$ cat src/rtl/snoop_bus_pkg.sv
// Shared types for the extended-config bus-number snoop table.
package snoop_bus_pkg;

    typedef logic [7:0] bus_num_t;

    typedef struct packed {
        bus_num_t pri;
        bus_num_t sec;
        bus_num_t sub;
    } bus_triplet_t;

    localparam logic [9:0] BUS_REG_ADDR_DEF = 10'h6;

endpackage

$ cat src/rtl/snoop_ext_bus_table_if.sv
// Extended config write snoop channel plus the bus-number lookup handshake.
interface snoop_ext_bus_table_if #(
    parameter int FUNC_W = 2
);
    logic              usp_cfg_ext_write_received;
    logic [9:0]        usp_cfg_ext_register_number;
    logic [7:0]        usp_cfg_ext_function_number;
    logic [31:0]       usp_cfg_ext_write_data;
    logic [3:0]        usp_cfg_ext_write_byte_enable;
    logic              lookup_req;
    logic [7:0]        lookup_bus;
    logic              lookup_rsp_valid;
    logic              lookup_hit;
    logic [FUNC_W-1:0] lookup_func;

    modport master (
        output usp_cfg_ext_write_received, usp_cfg_ext_register_number,
               usp_cfg_ext_function_number, usp_cfg_ext_write_data,
               usp_cfg_ext_write_byte_enable, lookup_req, lookup_bus,
        input  lookup_rsp_valid, lookup_hit, lookup_func
    );

    modport slave (
        input  usp_cfg_ext_write_received, usp_cfg_ext_register_number,
               usp_cfg_ext_function_number, usp_cfg_ext_write_data,
               usp_cfg_ext_write_byte_enable, lookup_req, lookup_bus,
        output lookup_rsp_valid, lookup_hit, lookup_func
    );
endinterface

$ cat src/rtl/snoop_bus_range_match.sv
// Single-function check: does bus fall inside this function's sec..sub window.
module snoop_bus_range_match
    import snoop_bus_pkg::*;
(
    input  bus_triplet_t triplet,
    input  logic         valid,
    input  bus_num_t     bus,
    output logic         match
);

    assign match = valid && (bus >= triplet.sec) && (bus <= triplet.sub);

endmodule

$ cat src/rtl/snoop_ext_bus_table.sv
// Snoops bus-number config writes per function and routes bus numbers to the
// owning function with a one-cycle registered lookup.
module snoop_ext_bus_table
    import snoop_bus_pkg::*;
#(
    parameter int         NUM_FUNC     = 4,
    parameter logic [9:0] BUS_REG_ADDR = BUS_REG_ADDR_DEF,
    parameter int         CNT_W        = 16
) (
    input  logic                    usp_user_clk,
    input  logic                    sys_reset_n,
    snoop_ext_bus_table_if.slave    ext,
    output logic [8*NUM_FUNC-1:0]   bus_pri,
    output logic [8*NUM_FUNC-1:0]   bus_sec,
    output logic [8*NUM_FUNC-1:0]   bus_sub,
    output logic [NUM_FUNC-1:0]     func_bus_ready,
    output logic [NUM_FUNC-1:0]     func_range_valid,
    output logic [NUM_FUNC-1:0]     bus_update_pulse,
    output logic [CNT_W-1:0]        write_event_count
);

    localparam int FUNC_W = (NUM_FUNC > 1) ? $clog2(NUM_FUNC) : 1;

    bus_triplet_t        tbl_q [NUM_FUNC];
    bus_triplet_t        tbl_d [NUM_FUNC];
    logic [2:0]          rdy_q [NUM_FUNC];
    logic [2:0]          rdy_d [NUM_FUNC];
    logic [NUM_FUNC-1:0] match;
    logic                accept;
    logic [FUNC_W-1:0]   wr_idx;
    logic [FUNC_W-1:0]   hit_idx;
    logic                hit_any;
    logic                unused_bits;

    assign accept = ext.usp_cfg_ext_write_received
                 && (ext.usp_cfg_ext_register_number == BUS_REG_ADDR)
                 && (ext.usp_cfg_ext_function_number < 8'(NUM_FUNC));
    assign wr_idx = ext.usp_cfg_ext_function_number[FUNC_W-1:0];
    assign unused_bits = ^{ext.usp_cfg_ext_write_data[31:24], ext.usp_cfg_ext_write_byte_enable[3]};

    always_comb begin
        for (int f = 0; f < NUM_FUNC; f++) begin
            tbl_d[f] = tbl_q[f];
            rdy_d[f] = rdy_q[f];
            if (accept && (wr_idx == FUNC_W'(f))) begin
                if (ext.usp_cfg_ext_write_byte_enable[0]) begin
                    tbl_d[f].pri = ext.usp_cfg_ext_write_data[7:0];
                    rdy_d[f][0]  = 1'b1;
                end
                if (ext.usp_cfg_ext_write_byte_enable[1]) begin
                    tbl_d[f].sec = ext.usp_cfg_ext_write_data[15:8];
                    rdy_d[f][1]  = 1'b1;
                end
                if (ext.usp_cfg_ext_write_byte_enable[2]) begin
                    tbl_d[f].sub = ext.usp_cfg_ext_write_data[23:16];
                    rdy_d[f][2]  = 1'b1;
                end
            end
        end
    end

    // Status flags are derived from the next-state table so they move with it.
    always_ff @(posedge usp_user_clk or negedge sys_reset_n) begin
        if (!sys_reset_n) begin
            for (int f = 0; f < NUM_FUNC; f++) begin
                tbl_q[f] <= '0;
                rdy_q[f] <= '0;
            end
            func_bus_ready   <= '0;
            func_range_valid <= '0;
            bus_update_pulse <= '0;
        end else begin
            for (int f = 0; f < NUM_FUNC; f++) begin
                tbl_q[f]            <= tbl_d[f];
                rdy_q[f]            <= rdy_d[f];
                func_bus_ready[f]   <= &rdy_d[f];
                func_range_valid[f] <= (&rdy_d[f]) && (tbl_d[f].sec != 8'd0)
                                       && (tbl_d[f].sec <= tbl_d[f].sub);
                bus_update_pulse[f] <= (tbl_d[f] != tbl_q[f]);
            end
        end
    end

    for (genvar g = 0; g < NUM_FUNC; g++) begin : g_func
        assign bus_pri[8*g +: 8] = tbl_q[g].pri;
        assign bus_sec[8*g +: 8] = tbl_q[g].sec;
        assign bus_sub[8*g +: 8] = tbl_q[g].sub;

        snoop_bus_range_match u_match (
            .triplet (tbl_q[g]),
            .valid   (func_range_valid[g]),
            .bus     (ext.lookup_bus),
            .match   (match[g])
        );
    end

    always_comb begin
        hit_any = |match;
        hit_idx = '0;
        for (int f = NUM_FUNC - 1; f >= 0; f--) begin
            if (match[f]) hit_idx = FUNC_W'(f);
        end
    end

    // Compare uses the registered table, so a same-cycle write is not yet visible.
    always_ff @(posedge usp_user_clk or negedge sys_reset_n) begin
        if (!sys_reset_n) begin
            ext.lookup_rsp_valid <= 1'b0;
            ext.lookup_hit       <= 1'b0;
            ext.lookup_func      <= '0;
        end else begin
            ext.lookup_rsp_valid <= ext.lookup_req;
            ext.lookup_hit       <= ext.lookup_req && hit_any;
            ext.lookup_func      <= ext.lookup_req ? hit_idx : '0;
        end
    end

    always_ff @(posedge usp_user_clk or negedge sys_reset_n) begin
        if (!sys_reset_n) begin
            write_event_count <= '0;
        end else if (accept && (write_event_count != {CNT_W{1'b1}})) begin
            write_event_count <= write_event_count + 1'b1;
        end
    end

endmodule
$ cat src/flat_wrapper.sv
// flat-port wrapper written by rule: the top's interface ports become plain ports
module snoop_ext_bus_table_flat import snoop_bus_pkg::*;
#(
    parameter int         NUM_FUNC     = 4,
    parameter logic [9:0] BUS_REG_ADDR = BUS_REG_ADDR_DEF,
    parameter int         CNT_W        = 16
)
  (usp_user_clk, sys_reset_n, bus_pri, bus_sec, bus_sub, func_bus_ready, func_range_valid, bus_update_pulse, write_event_count, ext_usp_cfg_ext_write_received, ext_usp_cfg_ext_register_number, ext_usp_cfg_ext_function_number, ext_usp_cfg_ext_write_data, ext_usp_cfg_ext_write_byte_enable, ext_lookup_req, ext_lookup_bus, ext_lookup_rsp_valid, ext_lookup_hit, ext_lookup_func);
  snoop_ext_bus_table_if ext_i ();
  input  logic usp_user_clk;
  input  logic sys_reset_n;
  output logic [8*NUM_FUNC-1:0] bus_pri;
  output logic [8*NUM_FUNC-1:0] bus_sec;
  output logic [8*NUM_FUNC-1:0] bus_sub;
  output logic [NUM_FUNC-1:0] func_bus_ready;
  output logic [NUM_FUNC-1:0] func_range_valid;
  output logic [NUM_FUNC-1:0] bus_update_pulse;
  output logic [CNT_W-1:0] write_event_count;
  input wire logic [$bits(ext_i.usp_cfg_ext_write_received)-1:0] ext_usp_cfg_ext_write_received;
  input wire logic [$bits(ext_i.usp_cfg_ext_register_number)-1:0] ext_usp_cfg_ext_register_number;
  input wire logic [$bits(ext_i.usp_cfg_ext_function_number)-1:0] ext_usp_cfg_ext_function_number;
  input wire logic [$bits(ext_i.usp_cfg_ext_write_data)-1:0] ext_usp_cfg_ext_write_data;
  input wire logic [$bits(ext_i.usp_cfg_ext_write_byte_enable)-1:0] ext_usp_cfg_ext_write_byte_enable;
  input wire logic [$bits(ext_i.lookup_req)-1:0] ext_lookup_req;
  input wire logic [$bits(ext_i.lookup_bus)-1:0] ext_lookup_bus;
  output wire logic [$bits(ext_i.lookup_rsp_valid)-1:0] ext_lookup_rsp_valid;
  output wire logic [$bits(ext_i.lookup_hit)-1:0] ext_lookup_hit;
  output wire logic [$bits(ext_i.lookup_func)-1:0] ext_lookup_func;
  assign ext_i.usp_cfg_ext_write_received = ext_usp_cfg_ext_write_received;
  assign ext_i.usp_cfg_ext_register_number = ext_usp_cfg_ext_register_number;
  assign ext_i.usp_cfg_ext_function_number = ext_usp_cfg_ext_function_number;
  assign ext_i.usp_cfg_ext_write_data = ext_usp_cfg_ext_write_data;
  assign ext_i.usp_cfg_ext_write_byte_enable = ext_usp_cfg_ext_write_byte_enable;
  assign ext_i.lookup_req = ext_lookup_req;
  assign ext_i.lookup_bus = ext_lookup_bus;
  assign ext_lookup_rsp_valid = ext_i.lookup_rsp_valid;
  assign ext_lookup_hit = ext_i.lookup_hit;
  assign ext_lookup_func = ext_i.lookup_func;
  snoop_ext_bus_table #(.NUM_FUNC(NUM_FUNC), .BUS_REG_ADDR(BUS_REG_ADDR), .CNT_W(CNT_W)) u_core (.usp_user_clk(usp_user_clk), .sys_reset_n(sys_reset_n), .ext(ext_i), .bus_pri(bus_pri), .bus_sec(bus_sec), .bus_sub(bus_sub), .func_bus_ready(func_bus_ready), .func_range_valid(func_range_valid), .bus_update_pulse(bus_update_pulse), .write_event_count(write_event_count));
endmodule
$ cat config.mk
export PLATFORM = ihp-sg13g2
export DESIGN_NAME = snoop_ext_bus_table_flat
export DESIGN_NICKNAME = d
export VERILOG_FILES = /design/src/rtl/snoop_bus_pkg.sv /design/src/rtl/snoop_ext_bus_table_if.sv /design/src/rtl/snoop_bus_range_match.sv /design/src/rtl/snoop_ext_bus_table.sv /design/src/flat_wrapper.sv
export SDC_FILE = /design/constraint.sdc
export NUM_CORES = 1
export LEC_CHECK = 0
export BUFFER_PORTS_ARGS = -buffer_cell sg13g2_buf_2
export CAP_MARGIN = 40
export CORE_MARGIN = 35
export CORE_UTILIZATION = 25
export DETAILED_ROUTE_END_ITERATION = 16
export GPL_ROUTABILITY_DRIVEN = 0
export PLACE_DENSITY_LB_ADDON = 0.2
export SLEW_MARGIN = 20
export SYNTH_ARGS = -nofsm -noshare
export SYNTH_HDL_FRONTEND = slang
export SYNTH_SLANG_ARGS = --single-unit
$ cat constraint.sdc
create_clock -name usp_user_clk -period 2.7 [get_ports usp_user_clk]
set_clock_uncertainty 0.2 [all_clocks]
set_input_delay 0.27 -clock usp_user_clk [delete_from_list [all_inputs] [get_ports usp_user_clk]]
set_output_delay 0.27 -clock usp_user_clk [all_outputs]
set_load 0.05 [all_outputs]
# [After elaboration in Yosys (flattened, before gate mapping)]
# Cells that the tools add are included.
[totals] register_bits=140 latchBits=0 mem_bits_rw=0 mem_bits_ro=0 in_bits=66 output_inout_bits=128 word_cells=117 n_memories=0
[classes] add_sub_neg=1 n_mul=0 n_div=0 n_lt_le_gt_ge=13 n_eq_ne=9 n_shift=0 muxes=37 bitwise=0 reduce_logical=34
[op_table] operator="24-bit two-way mux" n=4
[op_table] operator="8-bit two-way mux" n=12
[op_table] operator="24-bit inequality test" n=4
[op_table] operator="8-bit <= comparator" n=8
[op_table] operator="8-bit greater-or-equal comparator" n=4
[op_table] operator="8-bit nonzero test" n=4
[op_table] operator="1-bit logical AND" n=24
[op_table] operator="16-bit by 1-bit adder with 16-bit output (second input constant)" n=1
[op_table] operator="16-bit inequality test (second input constant)" n=1
[op_table] operator="1-bit two-way mux" n=12
[op_table] operator="3-bit two-way mux" n=4
[op_table] operator="3-bit AND reduction" n=4
[op_table] operator="10-bit by 3-bit equality test with 1-bit output (second input constant)" n=1
[op_table] operator="2-bit two-way mux" n=5
[op_table] operator="8-bit by 3-bit less-than comparator with 1-bit output (second input constant)" n=1
[op_table] operator="2-bit equality test (second input constant)" n=2
[op_table] operator="4-bit OR reduction" n=1
[op_table] operator="2-bit by 1-bit equality test with 1-bit output (second input constant)" n=1
[op_table] operator="2-bit logical NOT" n=1

# [Longest topological paths before layout]
# Gate-level depths: netlist of the first run.
[depth] word_depth=8 mapped_depth=13 ltp_nobuf=10

# [Cells and area by module]
# From an unflattened synthesis of the first run, not the netlist that was laid out.
[hier_totals] hier_cells=952 area_unflattened_um2=15886.1
[modules_own_cells] mod="snoop_ext_bus_table" instances=1 cells_per_inst=736 area_each_um2=13723.7 seq_area_each_um2=6858.4
[modules_own_cells] mod="snoop_bus_range_match" instances=4 cells_per_inst=54 area_each_um2=540.6 seq_area_each_um2=0.0

# [Least setup slack after synthesis of the first run]
# Ideal clock, no wire load.
[synth_path] path_kind="input -> register" from="input port ext_usp_cfg_ext_register_number[3]" to="register u_core.func_range_valid[2]" setup_ns=0.138 t_arrival_ns=1.723 required_time_ns=2.362 path_slack_ns=0.639 path_stages=11 n_path_buf=2 path_cell_list="or4_1 > or4_1 > buf_8 > or4_1 > buf_4 > mux2_2 > a22oi_1 > nand3_1 > nor3_1 > nor4_1 > a221oi_1"
[synth_rtl] item="from (decl)" line_no="flat_wrapper.sv:20" rtl="input wire logic [$bits(ext_i.usp_cfg_ext_register_number)-1:0] ext_usp_cfg_ext_register_number;"
[synth_rtl] item="to (signal, indexed assignment)" line_no="snoop_ext_bus_table.sv:77" rtl="func_range_valid[f] <= (&rdy_d[f]) && (tbl_d[f].sec != 8'd0)"
[synth_rtl] item="to (decl)" line_no="snoop_ext_bus_table.sv:17" rtl="output logic [NUM_FUNC-1:0] func_range_valid,"

==> results of run 1 <==
-- kinds of logic (layout without fill, tap and decap cells) --
logic type | after synthesis | count (layout) | synth area share, %
AOI/OAI and AO/OA | 143 | 143 | 9.39
xor gates and xnor gates | 105 | 105 | 9.54
buffers and inverters | 133 | 397 | 7.36
DFF | 140 | 140 | 42.9
muxes | 80 | 80 | 9.14
and+or+nand+nor | 360 | 360 | 21.7
-- layout by cell type, fill, tap and decap left out, types with 9 or more instances in the layout --
master         instances
or2_1                  9
a21oi_1               40
o21ai_1               55
nand3_1               35
buf_2                191
mux2_1                75
nand2b_1              50
nor4_1                30
a21o_1                14
buf_8                 33
nor2b_1               26
a22oi_1                9
dfrbpq_1             140
and2_1                11
nand2_1               49
xor2_1                58
inv_1                 77
xnor2_1               47
buf_16                16
buf_1                 62
nand4_1               41
nor2_1                40
a221oi_1              23
nor3_1                19
nand3b_1              11
dlygate4sd3_1         18
-- power breakdown --
part           switching [uW]  internal (uW)  total (uW)
Combinational             161           87.6         249
Clock                     800           1770        2570
Sequential              0.171           2790        2790
Total                     961           4640        5610
-- through the flow --
stage / worst slack [ns] / util [%] / hold slack (ns) / cell area (um^2) / instances
3_5_place_dp: 0.172 / 27.5 / 0.0861 / 17300 / 1146
4_1_cts: 0.448 / 30.5 / 0.0194 / 19200 / 1225
5_1_grt: 0.334 / 30.5 / 0.0303 / 19200 / 1225
2_1_floorplan: 0.639 / - / 0.0674 / 16000 / 961
3_3_place_gp: 0.158 / 27.5 / 0.0799 / 17300 / 1146
6_report: 0.427 / 30.5 / 0.0491 / 19200 / 1225
-- timing repair --
item / in CTS / in global routing
endpoints found under the hold margin: 44 / 0
setup buffers: 0 / 0
hold buffers: 18 / 0
-- cell type report --
| type | instances | area (um^2) | area share (%) |
|---|---|---|---|
| Clock buffer | 49 | 1500 | 7.83 |
| Clock inverter | 12 | 65.3 | 0.340 |
| Inverter | 65 | 354 | 1.84 |
| Multi-Input combinational cell | 688 | 7950 | 41.4 |
| Sequential cell | 140 | 6860 | 35.7 |
| Timing Repair Buffer | 271 | 2480 | 12.9 |
-- flip-flops by register name, indices dropped and copies added (netlist names) --
name and cells:
u_core.bus_pri 32, u_core.bus_sec 32, u_core.bus_sub 32, u_core.write_event_count 16, u_core.rdy_q 12, u_core.bus_update_pulse 4, u_core.func_bus_ready 4, u_core.func_range_valid 4
u_core.ext.lookup_func 2, u_core.ext.lookup_hit 1, u_core.ext.lookup_rsp_valid 1
-- critical path: stages --
cell	delay, ns
dlygate4sd3_1	0.39
buf_2	0.12
buf_1	0.11
or2_1	0.13
or4_1	0.23
nor2_2	0.19
buf_1	0.16
mux2_1	0.22
nand2b_1	0.10
and2_1	0.07
a22oi_1	0.10
nor4_1	0.07
or3_1	0.15
-- per-layer routing --
metal | routed length, um | up-vias
Metal1 | - | 3981
Metal2 | 25200 | 3740
Metal3 | 25400 | 149
Metal4 | 1130 | 0
Metal5 | 0 | -
-- final timing paths --
check / startpoint / to / slack (ns) / cells past startpoint
hold / removal: ext_usp_cfg_ext_write_data[8] / u_core.bus_sec[24] / 0.05 / 4
max in group asynchronous: sys_reset_n / u_core.bus_sub[30] / 1.63 / 4
min in group asynchronous: sys_reset_n / u_core.func_bus_ready[1] / 0.10 / 2
hold reg to reg: u_core.rdy_q[0] / u_core.rdy_q[0] / 0.09 / 1
setup reg to reg: u_core.bus_sec[24] / u_core.ext.lookup_hit / 0.98 / 9
setup / recovery: ext_usp_cfg_ext_function_number[0] / u_core.func_range_valid[0] / 0.43 / 13
==> results.md, run 1 <==
Global routing:
- The first global-routing pass estimated roughly 72 mm of wire.
- The Metal4 demand-to-capacity share in global routing is 0.0367%.
- After global routing, the most crowded layer is Metal2.
- The total overflow left after global routing is 0.
- Global routing consumed, on the Metal3 layer, a little under an eighth of the routing resources.
- The number of antenna violations at the first check in global routing was 0.
- Entering global routing, the biggest net connects 17 pins.
- For this run, the total global-route usage over all layers was measured as 6.44%.
- The number of global-route vias before repair came to 8322.
- In the global route stage, Metal2 resource usage came out at approximately 15%.

CTS:
- Clock-pin slew was measured on the worst setup and hold paths at 0.03 ns.
- The maximum number of buffers from clock root to sink is 3.
- The buffer type at the clock tree root is buf_8.
- The H-tree level count is 5.
- For this design, the sink count on the clock tree is 140.
- Post-CTS repair changed the size of 0 cells.
- The CTS buffer count is 49.
- The clock reaches the later pin of the worst-skew pair after 0.38 ns.
- TritonCTS built the clock tree.

Logic synthesis:
- The fraction of post-synthesis cell area in the top cell type by area is approximately 43%.
- A synthesized cell averages approximately 17 um^2.
- The number of different library cells in the post-synthesis netlist is 40.
- The number of storage elements in the synthesis netlist is 140.
- The net count of the mapped netlist is 1027.
- The warning count from the yosys run is 1.
- For this run, the leading register cell type out of synthesis is dfrbpq_1.
- Counting instances in the post-synthesis netlist gives the leading cell types as 140 x dfrbpq_1, 75 x mux2_1, 65 x inv_1, 58 x xor2_1, 55 x o21ai_1.
- Synthesis produced 961 cells.
- The synthesized design spends more area on one cell type than any other, namely dfrbpq_1.
- Summing every instance area after synthesis gives roughly 16000 um^2.
- Yosys attributes the largest share of cell area to dfrbpq_1 43%, mux2_1 8.5%, xor2_1 5.3%, xnor2_1 4.3%, o21ai_1 3.1%.
- The dominant cell by count in the synthesized netlist is dfrbpq_1.
- Sequential elements use 42.9% of the synthesized area.

Floorplan:
- The floorplan has 66 rows.
- The I/O pin count is 194.
- Measured along the x axis, the die boundary spans 323 um.
- The die is between 300 and 400 um tall.
- The floorplan step defined a die boundary enclosing approximately 100000 um^2.
- The standard cell core area is 63000 um^2.
- For this floorplan the total number of well-tap instances is 0.
- For this configuration, the core starts out at a cell density of 25.4%.

STA:
- For the pin with the worst max-slew slack, the measured transition is about 0.4 ns.
- The number of max-fanout violations in the final report is 1.
- The worst max-slew margin expressed relative to the limit is 83.8%.
- The worst path uses ~84% of the clock period.
- Setup violations remaining at the end of the flow were counted as 0.
- Setup repair after global routing left no endpoint under its margin.
- The setup TNS after final layout is 0 ns.
- The final number of hold-violating endpoints is 0.
- Static timing analysis puts the maximum clock frequency at 440 MHz.
- The max-slew violation count was 0.
- The final period demand of the worst path is between 2 and 2.5 ns.

Worst setup path:
- The endpoint class of the critical path is a flop.
- The required time of the worst setup path is 2.75 ns.
- The kind of critical path is primary input to flop.
- STA puts the critical path data arrival time at 2.33 ns.
- The nature of the critical path startpoint is a primary input.
- In this run the worst path has a maximum fanout of 7.

Finish:
- The layout has 4221 filler cells.
- The relative area change from synthesis to final layout is 20.2%.
- The fraction of layout cells with a size suffix above 1 is 21.4%.
- The number of antenna diodes in the final layout is 0.
- The final layout contains 1281 nets.

Hold path:
- The type of the tightest min-delay check is primary input to flop.

Routing:
- The average wire length per cell after detail routing is between 40 and 50 um.
- The total wire length after detailed routing is 51.8 mm.
- The count of antenna-violating nets left after detailed routing is 0.
- The detailed router placed 7870 vias in this run.
- The vias per cell is 6.42.
- The DRC marker count from the first detailed-route iteration is 287.
- The remaining design rule violation count is 0.
- The detailed-router iteration count before antenna repair is 4.

Pwr:
- After layout, the design draws a total of 5610 uW.
- The leakage power summed over all cells is 2.84 uW.
- Dividing total power by cell area gives a power density of 292 nW/um^2.
- The worst-case IR drop observed on VDD is 5.22 mV.

Placement:
- The count of buffers added on input and output ports is 184.
- The wire-length estimate of the detail-placed layout is 42.0 mm.

Outcome:
- The checks that failed: fanout limit.
- The run finished, with violations left.

Run:
- The tool flagged a number of max-cap violations equal to 0.
No activity file was read; power rests on OpenSTA's default activity.
==> inputs of run 2 (changes only) <==
==> constraint.sdc (replaced) <==
create_clock -name usp_user_clk -period 2.2 [get_ports usp_user_clk]
set_clock_uncertainty 0.2 [all_clocks]
set_input_delay 0.22 -clock usp_user_clk [delete_from_list [all_inputs] [get_ports usp_user_clk]]
set_output_delay 0.22 -clock usp_user_clk [all_outputs]
set_load 0.05 [all_outputs]
==> results.md, run 2 (synthesis gave the netlist of run 1 again) <==
Outcome:
- The flow ran to the end, but the final reports show violations.
- The final reports fail on fanout limit.

Worst setup path:
- The critical path goes through buf_2, or4_1, nor4_2, buf_2, nand4_1, buf_4, buf_4, mux2_1, nor2b_1, nor4_1, nand3b_1, nand4_1, a21oi_1.
- Of all nets on the critical path, the largest fanout is 5.
- The kind of cell with the highest combined delay on the critical path is simple AND/OR/NAND/NOR gates.
- The worst setup path is of the primary input to flop kind.
- The nature of the critical path startpoint is a primary input.
- For the worst setup path, the data required time is 2.25 ns.
- The delay contributed by the slowest stage of the critical path is roughly 0.26 ns.
- The cell with the largest stage delay on the worst path is or4_1.
- STA puts the critical path data arrival time at 1.92 ns.
- The total buffers and inverters traversed by the critical path is 4.
- STA classifies the critical path endpoint as a flop.

CTS:
- The total clock sinks is 140.
- After clock tree synthesis, the repair step resized 0 gates.
- The number of clock buffers added by TritonCTS is a little under 50.
- The maximum number of buffers from clock root to sink is 3.
- The H-tree level count is 5.
- The clock reaches the later pin of the worst-skew pair after 0.38 ns.
- Post-CTS timing repair inserted 0 buffers for setup.
- The buffer type at the clock tree root is buf_8.
- TritonCTS built the clock tree.
- The clock-pin slew on the worst setup and hold paths is 0.02 ns.

Global routing:
- The number of global-route vias before repair is 8511.
- Entering global routing, the biggest net connects 17 pins.
- The number of antenna violations at the first check in global routing is 0.
- The first global-routing pass estimated 72.7 mm of wire.
- The total global routing overflow is 0.
- The total routing resource utilization after global routing is 6.53%.

Placement:
- Buffers placed on the I/O ports in this run total roughly 180.
- OpenSTA, run right after detailed placement, puts the worst setup slack at -0.0374 ns.
- After detailed placement, the design holds a cell count of roughly 1200.
- The HPWL after detailed placement is 42.3 mm.

Finish:
- The post-route netlist has between 20% and 30% of its cells at a drive strength greater than 1.
- From synthesis to final layout, the design area changed by 24.5%.
- The top cell types in the final layout, fill and taps aside, are 197 x buf_2, 140 x dfrbpq_1, 108 x buf_1.
- The most common cell after layout, fill and taps aside is buf_2.
- After the flow finishes, the layout carries non-filler instances totaling between 1000 and 1500.
- The count of fill cells added during filler insertion is 4219.
- The core occupancy in the finished layout is 31.6%.
- The number of antenna repair diodes is 0.
- The net total in the final layout is 1351.

Floorplan:
- The floorplan step defined a die boundary enclosing 104000 um^2.
- The die outline width is 323 um.
- Once the floorplan was initialized, standard cells occupied 25.4% of the core.
- The standard cell core area is 63000 um^2.
- In this run the core area contains 66 standard-cell rows.
- The overall die height is ~320 um.
- Pin placement for this block handled approximately 190 I/O pins.
- The count of inserted tapcells is 0.

Run:
- Across the run, the number of max-cap violations was 0.

Routing:
- In the routed layout, each cell is associated on average with a via count of 6.24.
- The detailed router placed about 8000 vias in this run.
- The detailed-router iteration count before antenna repair is 4.
- In the routed design, unresolved DRC markers number 0.
- After detailed routing, the average wire length per cell comes to 40.4 um.
- The DRC marker count from the first detailed-route iteration is 345.
- The count of antenna-violating nets left after detailed routing is 0.
- The total wire length after detailed routing is 52.3 mm.

STA:
- The max-slew violation count came to 0.
- The slew of the pin with the lowest slew margin is 0.339 ns.
- The number of max-fanout violations in the final report is 1.
- The routed design could run at a clock period as short as between 1.5 and 2 ns.
- The part of the cycle the worst path needs is 85.1%.
- The setup TNS after final layout is 0 ns.
- Setup repair after global routing left no endpoint under its margin.
- The fmax is 534 MHz.
- The worst setup slack after layout is 0.327 ns.
- Hold is met by 0.0285 ns.
- The final number of hold-violating endpoints is 0.
- The worst pin sits at a relative slew slack of 86.5%.
- Setup violations remaining at the end of the flow were counted as 0.

Pwr:
- The worst-case vdd ir drop is 4.89 mV.
- The power density over cell area is 346 nW/um^2.
- The leakage power summed over all cells is approximately 2.8 uW.

Hold path:
- The path class of the tightest hold or removal check is primary input to flop.
## run 2: cell types whose count changed in the layout (fill, tap and decap cells not counted)
cell           change
buf_2              +6
buf_8              +3
buf_4             +11
buf_1             +46
dlygate4sd3_1      +4
## run 2: worst reg2reg max path, delay by kind of cell, from the launching register on
kind,cells,stage delay (ns)
AO/OA/AOI/OAI,5,0.49
flip-flops,1,0.26
AND/OR/NAND/NOR,4,0.73
## run 2: metrics by stage
stage / total power (uW) / instance area (um^2)
final: 6870 / 19900
after global routing: 7060 / 19900
after global placement: 3730 / 18000
after detailed placement: 3730 / 18000
after floorplan: 3610 / 16000
after CTS: 6910 / 19900
## run 2: power by group
group	switching, uW	total (uW)	internal [uW]
combinational	198	312	114
clock	965	3140	2170
sequential	0.211	3420	3420
total	1160	6870	5710
## run 2: cell type report
type	count	area [um^2]	share of cell area, %
flip-flops and latches	140	6860	34.5
clock inverters	12	65.3	0.328
inverters	65	354	1.78
repair buffers	341	3160	15.9
clock buffers	49	1500	7.56
multi-input cells	688	7950	40.0
## run 2: path summary, 6_finish.rpt
kind | endpoint | from | slack, ns | depth (start not counted)
worst max-delay path | u_core.func_range_valid[3] | ext_usp_cfg_ext_register_number[3] | 0.33 | 13
worst min-delay path | u_core.rdy_q[9] | ext_usp_cfg_ext_function_number[1] | 0.03 | 3
max in group asynchronous | u_core.bus_sec[16] | sys_reset_n | 1.29 | 3
worst max register to register | u_core.ext.lookup_hit | u_core.bus_sec[8] | 0.39 | 9
min in group asynchronous | u_core.bus_sec[3] | sys_reset_n | 0.07 | 2
worst min register to register | u_core.rdy_q[5] | u_core.rdy_q[5] | 0.09 | 1
## run 2: timing repair
item,in CTS,in global routing
hold buffers,22,0
setup endpoints to repair,0,0
hold endpoints to repair,57,0
## run 2: layer usage
metal | part of all wire (%) | GRT usage, % | wire length [um]
Metal5 | 0 | 0 | 0
Metal4 | 1.4 | 0 | 716
Metal3 | 49 | 11.7 | 25900
Metal2 | 49 | 14.6 | 25700
==> inputs of run 3 (changes only) <==
==> constraint.sdc (replaced) <==
create_clock -name usp_user_clk -period 2.3 [get_ports usp_user_clk]
set_clock_uncertainty 0.2 [all_clocks]
set_input_delay 0.23 -clock usp_user_clk [delete_from_list [all_inputs] [get_ports usp_user_clk]]
set_output_delay 0.23 -clock usp_user_clk [all_outputs]
set_load 0.05 [all_outputs]
==> results.md, run 3 (synthesis gave the netlist of run 1 again) <==
Pwr:
- The worst-case vdd ir drop is ~4.5 mV.
- The leakage power summed over all cells is between 2 and 3 uW.
- The fraction of power spent switching nets is 17.0%.
- Power spread over the standard cell area amounts to about 340 nW/um^2.
- For this design the total switching power over the nets is 1120 uW.
- The logic gate share of total power is ~4.5%.
- In this run, flip-flops and latches consume about 50% of the power.
- The clock network accounts for between 40% and 50% of the total power.
- The internal power consumption is 5460 uW.

Finish:
- The repair_antennas step left the layout with diodes totalling 0.
- The count of fill cells added during filler insertion is 4192.
- The net total in the final layout is 1308.
- From synthesis to final layout, the design area changed by 22.1%.
- The most common cell after layout, fill and taps aside is buf_2.
- The multi-input combinational cells in the finished layout cover a total of ~7900 um^2.
- The register cell area after layout is approximately 6900 um^2.
- In the layout the commonest cells are 194 x buf_2, 140 x dfrbpq_1, 77 x inv_1.
- The core occupancy in the finished layout is 31.0%.
- The fraction of layout cells with a size suffix above 1 is 21.8%.
- The area of all placed cells without fillers is between 15000 and 20000 um^2.

Worst setup path:
- The delay contributed by the slowest stage of the critical path is ~0.36 ns.
- Traced cell by cell, the critical path runs through dlygate4sd3_1, buf_2, inv_1, nor2_1, nand4_1, buf_4, buf_1, mux2_1, inv_1, nor2_1, or2_1, nor4_1, a221oi_1.
- At the worst endpoint, the required time is 2.33 ns.
- The critical path is of the primary input to flop type.
- The arrival time at the worst endpoint is 2.10 ns.
- Across all register-to-register paths, the minimum setup slack is about 0.53 ns.
- The largest individual stage delay along the critical path comes from the cell dlygate4sd3_1.
- The nature of the critical path startpoint is a primary input.
- The worst setup path is captured at a flop.
- Along the worst path, the maximum fanout reaches 8.

STA:
- The final number of hold-violating endpoints is 0.
- Setup violations remaining at the end of the flow were counted as 0.
- Based on the critical path, the design can be clocked at up to 483 MHz.
- The setup TNS after final layout is 0 ns.
- For the finished layout, the period the worst path requires is 2.07 ns.
- The worst path meets setup with approximately 0.23 ns of slack.
- Headroom to the max-slew limit came out at 85.9%.
- Of the available clock period, the critical path in the final layout requires 90.1%.
- The max-slew violation count came to 0.
- Setup repair after global routing left no endpoint under its margin.
- For the pin with the worst max-slew slack, the measured transition is 0.353 ns.
- The number of max-fanout violations in the final report is 1.

CTS:
- The clock latency at the later pin of the worst-skew pair is around 0.38 ns.
- The total clock sinks is 140.
- The number of setup buffers added after CTS is 0.
- The clock-pin slew on the worst setup and hold paths is approximately 0.020 ns.
- The number of hold buffers added after CTS is 23.
- The H-tree generated during clock tree synthesis spans 5 levels.
- The TritonCTS clock tree is built.
- No sink is reached through more buffers than the 3 on the longest clock path.
- The total of cells resized after clock tree synthesis is 0.
- The buffer type at the clock tree root is buf_8.
- The CTS buffer count is 49.

Placement:
- The number of input and output port buffers inserted is 184.
- The post-placement setup slack is ~0.0095 ns.
- The HPWL after detailed placement is 42.0 mm.
- In this run the cell area measured after placement is about 18000 um^2.

Global routing:
- The number of global-route vias before repair came to 8453.
- The number of antenna violations at the first check in global routing is 0.
- The first-pass GRT wire length is 72.9 mm.
- Entering global routing, the biggest net connects 17 pins.
- The total global routing overflow is 0.
- The total routing resource utilization after global routing is 6.50%.

Routing:
- In this run, the number of DRC markers left after iteration 0 of detailed routing was between 300 and 400.
- Dividing the detail-routed via count by the number of cells gives between 6 and 7.
- The total number of vias is 7985.
- The routed wire length on Metal4 is approximately 1.2 mm.
- The total wire length after detailed routing is a little over 50 mm.
- In this run the remaining antenna-violating nets after routing total 0.
- Wire segments on Metal3 add up to 25.6 mm in the final route.
- The average wire length per cell after detail routing is just over 40 um.
- The first TritonRoute pass finished after 4 iterations.
- The remaining design rule violation count is 0.
- The wire length on Metal2 is approximately 25 mm.

Outcome:
- The flow ran to the end, but the final reports show violations.
- The final reports fail on fanout limit.

Hold path:
- The worst hold path belongs to the class primary input to flop.

Floorplan:
- The effective utilization at floorplan is 25.4%.
- The total area inside the core boundary comes to 63000 um^2.
- The die covers between 100000 and 150000 um^2.
- The I/O pin count is 194.
- The die is 323 um wide.
- Measured along the y axis, the die boundary spans 323 um.
- In this run the core area contains between 60 and 70 standard-cell rows.
- The count of inserted tapcells is 0.

Run:
- Max-cap violations in this run came to 0.
[run 3: cell count changes in the layout (fill, tap and decap cells not counted), sizes merged]
cell	previous run	this run
buf	368	324
dlygate4sd3	22	23
[run 3: cell type report]
class                      count  area share (%)
clock buffer                  49            7.71
clock inverter                12           0.335
inverter                      65            1.81
multi-input combinational    688            40.7
sequential                   140            35.1
timing repair buffer         298            14.3
[run 3: final timing paths]
kind | depth (start not counted) | end | from
max | 13 | u_core.func_range_valid[2] | ext_usp_cfg_ext_function_number[1]
min | 3 | u_core.bus_update_pulse[2] | ext_usp_cfg_ext_write_byte_enable[2]
max reg2reg | 9 | u_core.ext.lookup_hit | u_core.bus_sec[8]
min reg2reg | 1 | u_core.rdy_q[2] | u_core.rdy_q[2]
max in group asynchronous | 4 | u_core.bus_pri[12] | sys_reset_n
min in group asynchronous | 2 | u_core.bus_pri[29] | sys_reset_n
[run 3: metrics by stage]
step           power [uW]  hold WS, ns  cells
2_1_floorplan        3450       0.0622    961
3_3_place_gp         3570       0.0809   1168
3_5_place_dp         3570       0.0809   1168
4_1_cts              6600     0.000504   1252
5_1_grt              6760       0.0125   1252
6_report             6580       0.0101   1252
[run 3: power by group through the flow]
stage	clock network, uW	logic [uW]	registers [uW]
2_1_floorplan	0	152	3300
3_3_place_gp	0	271	3300
3_5_place_dp	0	273	3300
4_1_cts	3030	299	3270
5_1_grt	3160	328	3270
6_report	3010	298	3270
[run 3: critical path: cells and delay by family]
family / cells / cell delay (ns)
muxes: 1 / 0.14
and+or+nand+nor: 5 / 0.66
AOI/OAI and AO/OA: 1 / 0.11
buffers and inverters: 6 / 0.94
[run 3: routing by layer]
layer   global-route usage (%)  vias up  part of all wire [%]
Metal5                       0        -                 0.012
Metal4                  0.0733        2                   2.2
Metal3                    11.5      165                    49
Metal2                    14.7     3780                    48
Metal1                       -     4038                     -
